--- config.mk ---
export PLATFORM = asap7
export DESIGN_NAME = gpr_scoreboard_flat
export DESIGN_NICKNAME = d
export VERILOG_FILES = /design/src/rtl/gpr_scoreboard_if.sv /design/src/rtl/gpr_scoreboard.sv /design/src/flat_wrapper.sv
export SDC_FILE = /design/constraint.sdc
export NUM_CORES = 1
export LEC_CHECK = 0
export ABC_AREA = 0
export BUFFER_PORTS_ARGS = -buffer_cell BUFx2_ASAP7_75t_R
export CAP_MARGIN = 20
export CORE_ASPECT_RATIO = 0.8
export CORE_UTILIZATION = 53
export CORNER = BC
export CTS_CLUSTER_DIAMETER = 15
export DETAILED_ROUTE_END_ITERATION = 8
export PLACE_DENSITY = 0.78
export SYNTH_ARGS = -nofsm -noshare
export SYNTH_HDL_FRONTEND = slang
export SYNTH_SLANG_ARGS = --single-unit
--- constraint.sdc ---
# times in ps, capacitances in fF
create_clock -name clk -period 220 [get_ports clk]
set_input_delay 33 -clock clk [delete_from_list [all_inputs] [get_ports clk]]
set_output_delay 33 -clock clk [all_outputs]
set_load 5 [all_outputs]
--- src/rtl/gpr_scoreboard_if.sv ---
// Decode-stage scoreboard bus: decoder sources, issue/retire/flush controls
// and the scoreboard's stall/status outputs.
interface gpr_scoreboard_if #(
  parameter int unsigned DEPTH = 4,
  parameter int unsigned CNT_W = $clog2(DEPTH + 1)
);
  logic [4:0]       rs1;
  logic             rs1_valid;
  logic [4:0]       rs2;
  logic             rs2_valid;
  logic             issue_valid;
  logic [4:0]       issue_rd;
  logic             issue_dest_wen;
  logic             retire_valid;
  logic             flush_valid;
  logic [CNT_W-1:0] flush_keep;
  logic             decode_enable;
  logic             src_block_flag;
  logic [CNT_W-1:0] count;
  logic             full;
  logic             empty;
  logic             err;

  modport master (
    output rs1, rs1_valid, rs2, rs2_valid,
    output issue_valid, issue_rd, issue_dest_wen,
    output retire_valid, flush_valid, flush_keep,
    input  decode_enable, src_block_flag, count, full, empty, err
  );

  modport slave (
    input  rs1, rs1_valid, rs2, rs2_valid,
    input  issue_valid, issue_rd, issue_dest_wen,
    input  retire_valid, flush_valid, flush_keep,
    output decode_enable, src_block_flag, count, full, empty, err
  );
endinterface

--- src/rtl/gpr_scoreboard.sv ---
// In-order RAW-hazard scoreboard: circular queue of in-flight destination
// registers, compared against decoder sources to stall the ID/EX register.
module gpr_scoreboard #(
  parameter int unsigned DEPTH = 4,
  parameter int unsigned CNT_W = $clog2(DEPTH + 1)
) (
  input  logic           clk,
  input  logic           rst,
  gpr_scoreboard_if.slave bus
);

  localparam int unsigned PTR_W = (DEPTH > 1) ? $clog2(DEPTH) : 1;
  localparam int unsigned SW    = CNT_W + 1;
  localparam logic [SW-1:0] DEPTH_S = SW'(DEPTH);

  logic [4:0]       rd_q [DEPTH];
  logic [DEPTH-1:0] wen_q;
  logic [PTR_W-1:0] head_q, head_d;
  logic [PTR_W-1:0] tail_q, tail_d;
  logic [CNT_W-1:0] count_q, count_d;
  logic             err_q, err_d;
  logic             push;
  logic [CNT_W-1:0] keep;
  logic             full_w;
  logic             hit1, hit2;
  logic [SW-1:0]    off;
  logic             live;

  function automatic logic [PTR_W-1:0] wrap_add(input logic [PTR_W-1:0] base,
                                                input logic [CNT_W-1:0] inc);
    logic [SW-1:0] sum;
    sum = SW'(base) + SW'(inc);
    if (sum >= DEPTH_S) sum = sum - DEPTH_S;
    return sum[PTR_W-1:0];
  endfunction

  assign full_w = (count_q == CNT_W'(DEPTH));

  // Hazard match: entry is live when its age offset from head is below count;
  // the head is skipped on a retiring cycle since the regfile writes through.
  always_comb begin
    hit1 = 1'b0;
    hit2 = 1'b0;
    off  = '0;
    live = 1'b0;
    for (int unsigned i = 0; i < DEPTH; i++) begin
      off = SW'(i) + DEPTH_S - SW'(head_q);
      if (off >= DEPTH_S) off = off - DEPTH_S;
      live = (off < SW'(count_q)) && !(bus.retire_valid && (off == '0));
      if (live && wen_q[i] && (rd_q[i] != 5'd0)) begin
        if (bus.rs1_valid && (rd_q[i] == bus.rs1)) hit1 = 1'b1;
        if (bus.rs2_valid && (rd_q[i] == bus.rs2)) hit2 = 1'b1;
      end
    end
  end

  assign bus.src_block_flag = hit1 | hit2;
  assign bus.decode_enable  = ~(hit1 | hit2) & ~full_w;
  assign bus.count          = count_q;
  assign bus.full           = full_w;
  assign bus.empty          = (count_q == '0);
  assign bus.err            = err_q;

  // Next-state for pointers, count and sticky error; flush overrides issue.
  always_comb begin
    head_d  = head_q;
    tail_d  = tail_q;
    count_d = count_q;
    err_d   = err_q;
    push    = 1'b0;
    keep    = (bus.flush_keep < count_q) ? bus.flush_keep : count_q;
    if (bus.flush_valid) begin
      tail_d = wrap_add(head_q, keep);
      if (bus.retire_valid) begin
        if (keep != '0) begin
          head_d  = wrap_add(head_q, CNT_W'(1));
          count_d = keep - CNT_W'(1);
        end else begin
          count_d = '0;
          err_d   = 1'b1;
        end
      end else begin
        count_d = keep;
      end
    end else begin
      push = bus.issue_valid && !full_w;
      if (bus.issue_valid && full_w) err_d = 1'b1;
      if (bus.retire_valid && (count_q == '0)) err_d = 1'b1;
      if (push) tail_d = wrap_add(tail_q, CNT_W'(1));
      if (bus.retire_valid && (count_q != '0)) begin
        head_d = wrap_add(head_q, CNT_W'(1));
        if (!push) count_d = count_q - CNT_W'(1);
      end else if (push) begin
        count_d = count_q + CNT_W'(1);
      end
    end
  end

  // State registers and queue storage.
  always_ff @(posedge clk or posedge rst) begin
    if (rst) begin
      head_q  <= '0;
      tail_q  <= '0;
      count_q <= '0;
      err_q   <= 1'b0;
      wen_q   <= '0;
      for (int unsigned i = 0; i < DEPTH; i++) rd_q[i] <= '0;
    end else begin
      head_q  <= head_d;
      tail_q  <= tail_d;
      count_q <= count_d;
      err_q   <= err_d;
      if (push) begin
        rd_q[tail_q]  <= bus.issue_rd;
        wen_q[tail_q] <= bus.issue_dest_wen;
      end
    end
  end

endmodule

--- src/flat_wrapper.sv ---
// flat-port wrapper written by rule: the top's interface ports become plain ports
module gpr_scoreboard_flat 
#(
  parameter int unsigned DEPTH = 4,
  parameter int unsigned CNT_W = $clog2(DEPTH + 1)
)
  (clk, rst, bus_rs1, bus_rs1_valid, bus_rs2, bus_rs2_valid, bus_issue_valid, bus_issue_rd, bus_issue_dest_wen, bus_retire_valid, bus_flush_valid, bus_flush_keep, bus_decode_enable, bus_src_block_flag, bus_count, bus_full, bus_empty, bus_err);
  gpr_scoreboard_if #(.DEPTH(DEPTH), .CNT_W(CNT_W)) bus_i ();
  input  logic clk;
  input  logic rst;
  input wire logic [$bits(bus_i.rs1)-1:0] bus_rs1;
  input wire logic [$bits(bus_i.rs1_valid)-1:0] bus_rs1_valid;
  input wire logic [$bits(bus_i.rs2)-1:0] bus_rs2;
  input wire logic [$bits(bus_i.rs2_valid)-1:0] bus_rs2_valid;
  input wire logic [$bits(bus_i.issue_valid)-1:0] bus_issue_valid;
  input wire logic [$bits(bus_i.issue_rd)-1:0] bus_issue_rd;
  input wire logic [$bits(bus_i.issue_dest_wen)-1:0] bus_issue_dest_wen;
  input wire logic [$bits(bus_i.retire_valid)-1:0] bus_retire_valid;
  input wire logic [$bits(bus_i.flush_valid)-1:0] bus_flush_valid;
  input wire logic [$bits(bus_i.flush_keep)-1:0] bus_flush_keep;
  output wire logic [$bits(bus_i.decode_enable)-1:0] bus_decode_enable;
  output wire logic [$bits(bus_i.src_block_flag)-1:0] bus_src_block_flag;
  output wire logic [$bits(bus_i.count)-1:0] bus_count;
  output wire logic [$bits(bus_i.full)-1:0] bus_full;
  output wire logic [$bits(bus_i.empty)-1:0] bus_empty;
  output wire logic [$bits(bus_i.err)-1:0] bus_err;
  assign bus_i.rs1 = bus_rs1;
  assign bus_i.rs1_valid = bus_rs1_valid;
  assign bus_i.rs2 = bus_rs2;
  assign bus_i.rs2_valid = bus_rs2_valid;
  assign bus_i.issue_valid = bus_issue_valid;
  assign bus_i.issue_rd = bus_issue_rd;
  assign bus_i.issue_dest_wen = bus_issue_dest_wen;
  assign bus_i.retire_valid = bus_retire_valid;
  assign bus_i.flush_valid = bus_flush_valid;
  assign bus_i.flush_keep = bus_flush_keep;
  assign bus_decode_enable = bus_i.decode_enable;
  assign bus_src_block_flag = bus_i.src_block_flag;
  assign bus_count = bus_i.count;
  assign bus_full = bus_i.full;
  assign bus_empty = bus_i.empty;
  assign bus_err = bus_i.err;
  gpr_scoreboard #(.DEPTH(DEPTH), .CNT_W(CNT_W)) u_core (.clk(clk), .rst(rst), .bus(bus_i));
endmodule
==> flow_metrics.py, run 1 <==
metrics = {
    "route": {
        "drc": 0,
        "ant_nets": 0,
        "route.m3.wl_um": 370,
        "wirelength_um": 816,
        "wirelength_m2_um": 325,
        "highest_layer": "M6",
        "first_pass_iters": 4,
        "dr_wl_m4_um": 94,
        "vias": 2958,
        "wl_per_cell_um": 1.84,
        "initialDrtViolationCount": 81,
        "routed_via_density": 6.66,
    },
    "placement": {
        "io_buffers": 33,
        "placed_cells": 421,
        "gp_congestion": 0.595,
        "dp_hpwl_um": 617,
    },
    "synth": {
        "syn_area_per_cell_um2": 0.143,
        "ys_seq_elements": 32,
        "synth_seq_area_share": 0.329,
        "synth_cells": 257,
        "synth_cell_types": 38,
        "syn_area_um2": 36.9,
        "yosysWarnings": 1,
    },
    "critical_path": {
        "required_ps": 187,
        "critPathArrivalTime_ps": 256,
        "worstPathMaxFanout": 4,
        "cp-start-kind": "flop",
        "cp-end-kind": "primary output",
        "worstSetupPathType": "flop to primary output",
    },
    "sta": {
        "fin_setup_tns_ps": -142,
        "slew_headroom": 0.753,
        "grt_setup_unrepaired": "true",
        "drv_slew": 0,
        "whs_ps": 8.14,
        "hold_violations": 0,
        "finalCriticalPeriod_ps": 289,
        "worst-slew-pin-transition_ps": 78.9,
        "fin_ws_ps": -69.3,
        "finalClockSkew_ps": 5.30,
        "fin_crit_sh": 1.32,
        "fmax_ghz": 3.46,
        "setup_viol": 8,
    },
    "floorplan": {
        "start_util": 0.545,
        "die_w_um": 11.3,
        "row_count": 27,
        "fp.dieH_um": 9.46,
        "core-area_um2": 67.7,
        "die_area_um2": 107,
        "io_pins": 34,
    },
    "global_route": {
        "grt_max_degree": 33,
        "grt_usage": 0.0924,
        "grt_pass1_wl_um": 1230,
        "grt_pass1_vias": 2566,
        "grt.overflow.total": 0,
    },
    "power_and_ir_drop": {
        "power_uw": 1730,
        "p_per_area_nw_per_um2": 35100,
        "peakVddDrop_mv": 9.77,
        "p_leak_uw": 0.0327,
    },
    "clocking": {
        "cts_hold_buf": 0,
        "cts.path.max_buffers": 2,
        "cts.sinks": 32,
        "cts_tree": "done",
        "htreeDepth": 2,
        "cts-root-buf": "BUFx2",
        "numCtsBuffers": 5,
        "clk_latency_ps": 41,
        "path_clk_slew_ps": 30,
    },
    "final_layout": {
        "final_core_util": 0.730,
        "nNetsFinal": 415,
        "final_cell_mix": "BUFx3, XNOR2x2, BUFx2",
        "fillers": 318,
        "mostFrequentLayoutCell": "BUFx3",
        "antenna_cells": 0,
        "fin_cells": 444,
        "synthToLayoutAreaGrowth_pct": 34.1,
        "drive_above_1_share": 0.585,
    },
    "status": {
        "outcome": "finished, violations left",
        "failed_checks": "setup timing",
    },
    "run": {
        "cap_viol_max_count": 0,
    },
    "hold_path": {
        "hp-class": "primary input to flop",
    },
}
==> sequential cells by signal, summed over array words and instances (netlist names) <==
name and cells:
u_core.bus.err 1, u_core.tail_q 2, u_core.bus.count 3, u_core.head_q 2, u_core.rd_q 20, u_core.wen_q 4
==> critical path, cell delays in order, from the launching register on <==
cell and delay (ps):
DFFASRHQNx1 56, OR2x2 24, MAJx2 20, AO221x1 23
OA33x2 25, OA211x2 28, OA222x2 25, BUFx6f 14
==> per-layer routing <==
layer,global-route usage,up-vias
M4,0.0250,28
M7,0,-
M6,0,0
M2,0.244,1585
M1,-,1122
M5,0.0264,3
M3,0.159,220
==> cell families after synthesis <==
| group | count (synthesis) | synth area share |
|---|---|---|
| AOI/OAI and AO/OA | 65 | 0.196 |
| xor gates and xnor gates | 46 | 0.200 |
| adders and majority gates | 2 | 0.00712 |
| buffers and inverters | 27 | 0.0569 |
| DFF | 32 | 0.329 |
| other | 1 | 0.00119 |
| and+or+nand+nor | 84 | 0.209 |
==> cell type report <==
type                       count  area [µm²]  area share
clock buffer                   5       0.365     0.00737
clock inverter                 3       0.277     0.00560
inverter                      16       0.744      0.0150
multi-input combinational    197        23.5       0.475
sequential                    32        12.1       0.245
tap                           54        1.57      0.0318
tie                           32        1.40      0.0283
timing repair buffer         105        9.48       0.192
==> synthesized netlist by cell type (all sizes together) <==
master / count / area [µm²]
OR5: 3 / 0.350
OAI21: 2 / 0.233
OAI22: 2 / 0.292
AO21: 12 / 1.06
AOI21: 3 / 0.350
OA211: 5 / 0.583
AND5: 2 / 0.233
XNOR2: 41 / 6.59
AO22: 1 / 0.131
OA21: 32 / 3.27
OA33: 1 / 0.146
AND3: 9 / 0.802
NOR2: 6 / 0.525
OR3: 17 / 1.49
NAND2: 29 / 2.60
DFFASRHQN: 32 / 12.1
MAJ: 2 / 0.262
BUF: 11 / 1.37
INV: 16 / 0.729
OR4: 7 / 0.714
OR2: 3 / 0.262
XOR2: 5 / 0.802
OA222: 1 / 0.175
AOI22: 1 / 0.146
OA22: 1 / 0.146
TIEHI: 1 / 0.0437
AOI211: 1 / 0.175
AND2: 5 / 0.437
AND4: 3 / 0.306
AO221: 2 / 0.292
AO31: 1 / 0.233
==> final timing paths <==
kind                                      from                 to  slack, ps  cells past startpoint
min in group asynchronous                  rst   u_core.tail_q[1]         13                      3
min reg2reg                     u_core.bus.err     u_core.bus.err         47                      2
max in group asynchronous                  rst   u_core.head_q[1]        184                      3
max                           u_core.head_q[0]  bus_decode_enable        -69                      7
max reg2reg                u_core.bus.count[0]    u_core.rd_q[15]         -5                     11
min                            bus_issue_rd[1]     u_core.rd_q[6]          8                      2
==> where the power goes <==
group	total, µW	leakage [µW]	switching, µW	internal (µW)
logic	1090	0.0283	380	710
registers	513	0.00392	142	371
clock network	132	0.000429	91.5	40.8
==> per-stage QoR <==
step           setup slack, ps  area, µm²
4_1_cts                  -68.7       47.0
6_report                 -69.3       49.4
2_1_floorplan            -15.4       38.2
5_1_grt                  -74.2       49.4
3_5_place_dp             -22.1       46.2
3_3_place_gp             -20.7       46.2
==> timing repair <==
item,in CTS,in global routing
setup buffers,1,12
endpoints found under the setup margin,5,31
gates cloned,0,2
resized for setup,5,24
pin swaps,3,16
No activity file was read; power rests on OpenSTA's default activity.
==> run 2: changes to the inputs <==
- SKIP_LAST_GASP: default -> 1
==> flow_metrics.py, run 2 (synthesis results as in run 1) <==
metrics = {
    "critical_path": {
        "worstPathMaxFanout": 4,
        "r2r_cells": 11,
        "r2r_start": "u_core.bus.count[0]",
        "timing.rr.end": "u_core.rd_q[15]",
        "crit_start": "u_core.head_q[0]",
        "path_cells": "OR2x2 -> MAJx2 -> AO221x1 -> OA33x2 -> OA211x2 -> OA222x2 -> BUFx6f",
        "cp-start-kind": "flop",
        "critical_path.slowest_cell": "DFFASRHQNx1",
        "cp-end-kind": "primary output",
        "required_ps": 187,
        "worstSetupPathType": "flop to primary output",
        "path_buf_inv": 1,
        "cp_num_cells": 7,
        "r2r_slack_ps": -5,
        "cp_top_family": "compound AO/OA/AOI/OAI gates",
        "critPathArrivalTime_ps": 256,
        "cp_slowest_stage_delay_ps": 56,
    },
    "global_route": {
        "grt.overflow.total": 0,
        "grt_usage": 0.0924,
        "grt_pass1_wl_um": 1230,
        "grt_pass1_vias": 2566,
        "grt_max_degree": 33,
    },
    "route": {
        "vias": 2936,
        "ant_nets": 0,
        "first_pass_iters": 4,
        "initialDrtViolationCount": 79,
        "drc": 0,
        "wl_per_cell_um": 1.82,
        "routed_via_density": 6.61,
        "wirelength_um": 810,
    },
    "clocking": {
        "cts.path.max_buffers": 2,
        "cts-root-buf": "BUFx2",
        "cts_tree": "done",
        "clk_latency_ps": 41,
        "path_clk_slew_ps": 30,
        "cts.sinks": 32,
        "htreeDepth": 2,
        "numCtsBuffers": 5,
        "cts_hold_buf": 0,
    },
    "run": {
        "cap_viol_max_count": 0,
    },
    "placement": {
        "io_buffers": 33,
        "pre_cts_slack_ps": -22.1,
        "dp_hpwl_um": 617,
        "placedInstanceArea_um2": 46.2,
        "gp_congestion": 0.595,
    },
    "final_layout": {
        "largest_register_ffs": 20,
        "multi_input_area_um2": 23.5,
        "antenna_cells": 0,
        "seqCellArea_um2": 12.1,
        "stdcell_area_um2": 49.4,
        "fillers": 318,
        "mostFrequentLayoutCell": "BUFx3",
        "nNetsFinal": 415,
        "drive_above_1_share": 0.585,
        "regMostFlops": "u_core.rd_q",
        "final_cell_mix": "BUFx3, XNOR2x2, BUFx2",
        "synthToLayoutAreaGrowth_pct": 34.1,
    },
    "floorplan": {
        "io_pins": 34,
        "fp.dieH_um": 9.46,
        "start_util": 0.545,
        "row_count": 27,
        "die_w_um": 11.3,
        "die_area_um2": 107,
        "core-area_um2": 67.7,
    },
    "sta": {
        "fin_ws_ps": -68.7,
        "fmax_ghz": 3.46,
        "fin_crit_sh": 1.31,
        "setup_viol": 8,
        "slew_headroom": 0.755,
        "finalCriticalPeriod_ps": 289,
        "whs_ps": 7.83,
        "grt_setup_unrepaired": "true",
        "worst-slew-pin-transition_ps": 78.4,
        "hold_violations": 0,
        "drv_slew": 0,
        "finalClockSkew_ps": 4.91,
    },
    "status": {
        "outcome": "finished, violations left",
        "failed_checks": "setup timing",
    },
    "power_and_ir_drop": {
        "p_leak_uw": 0.0327,
        "peakVddDrop_mv": 9.76,
        "p_comb_frac": 0.628,
        "switching_share": 0.353,
        "switchingPower_uw": 612,
        "seqPwrFrac": 0.296,
        "p_int_uw": 1120,
        "p_per_area_nw_per_um2": 35100,
        "p_clk_frac": 0.076,
    },
    "hold_path": {
        "hp-class": "primary input to flop",
        "min-delay-start": "bus_issue_rd[1]",
        "whs_endpoint": "u_core.rd_q[6]",
        "hold_depth": 2,
    },
}
run 2: cell counts in the layout (fill, tap and decap cells not counted):
Identical to the previous run, type by type.
run 2: worst max path at each step:
stage                                    to  slack, ps
after CTS                 bus_decode_enable        -69
final                     bus_decode_enable        -69
after floorplan           bus_decode_enable        -15
after global placement    bus_decode_enable        -21
after global routing      bus_decode_enable        -74
after detailed placement  bus_decode_enable        -22
run 2: layout make-up:
class	instances	area share
inverters	16	0.0150
tie cells	32	0.0283
multi-input cells	197	0.475
flip-flops and latches	32	0.245
well taps	54	0.0318
repair buffers	105	0.192
clock buffers	5	0.00737
clock inverters	3	0.00560
run 2: per-layer routing:
| metal | vias to the layer above | share of wire | routed length (µm) | track usage |
|---|---|---|---|---|
| M1 | 1122 | - | - | - |
| M2 | 1566 | 0.39 | 317 | 0.244 |
| M3 | 219 | 0.46 | 369 | 0.159 |
| M4 | 26 | 0.12 | 99 | 0.0250 |
| M5 | 3 | 0.030 | 24 | 0.0264 |
| M6 | 0 | 0.0012 | 1 | 0 |
| M7 | - | 0 | 0 | 0 |
run 2: repair_timing:
action	CTS	global route
pin swaps	3	16
gates cloned	0	2
endpoints found under the hold margin	0	0
setup endpoints to repair	5	31
setup buffers	1	12
gates resized for setup	5	24
run 2: per-stage QoR:
| step | TNS (ps) | instances | utilization | total power (µW) |
|---|---|---|---|---|
| 2_1_floorplan | -22.0 | 288 | - | 1250 |
| 3_5_place_dp | -32.8 | 421 | 0.682 | 1520 |
| 4_1_cts | -127 | 430 | 0.694 | 1660 |
| 5_1_grt | -209 | 444 | 0.730 | 1780 |
| 6_report | -140 | 444 | 0.730 | 1730 |
| 3_3_place_gp | -30.2 | 421 | 0.682 | 1510 |
run 2: power groups by stage:
stage	combinational, µW	clock, µW	sequential (µW)
after floorplan	736	0	512
after global placement	1000	0	510
after detailed placement	1010	0	512
after CTS	1020	133	504
after global routing	1120	138	520
final	1090	132	512
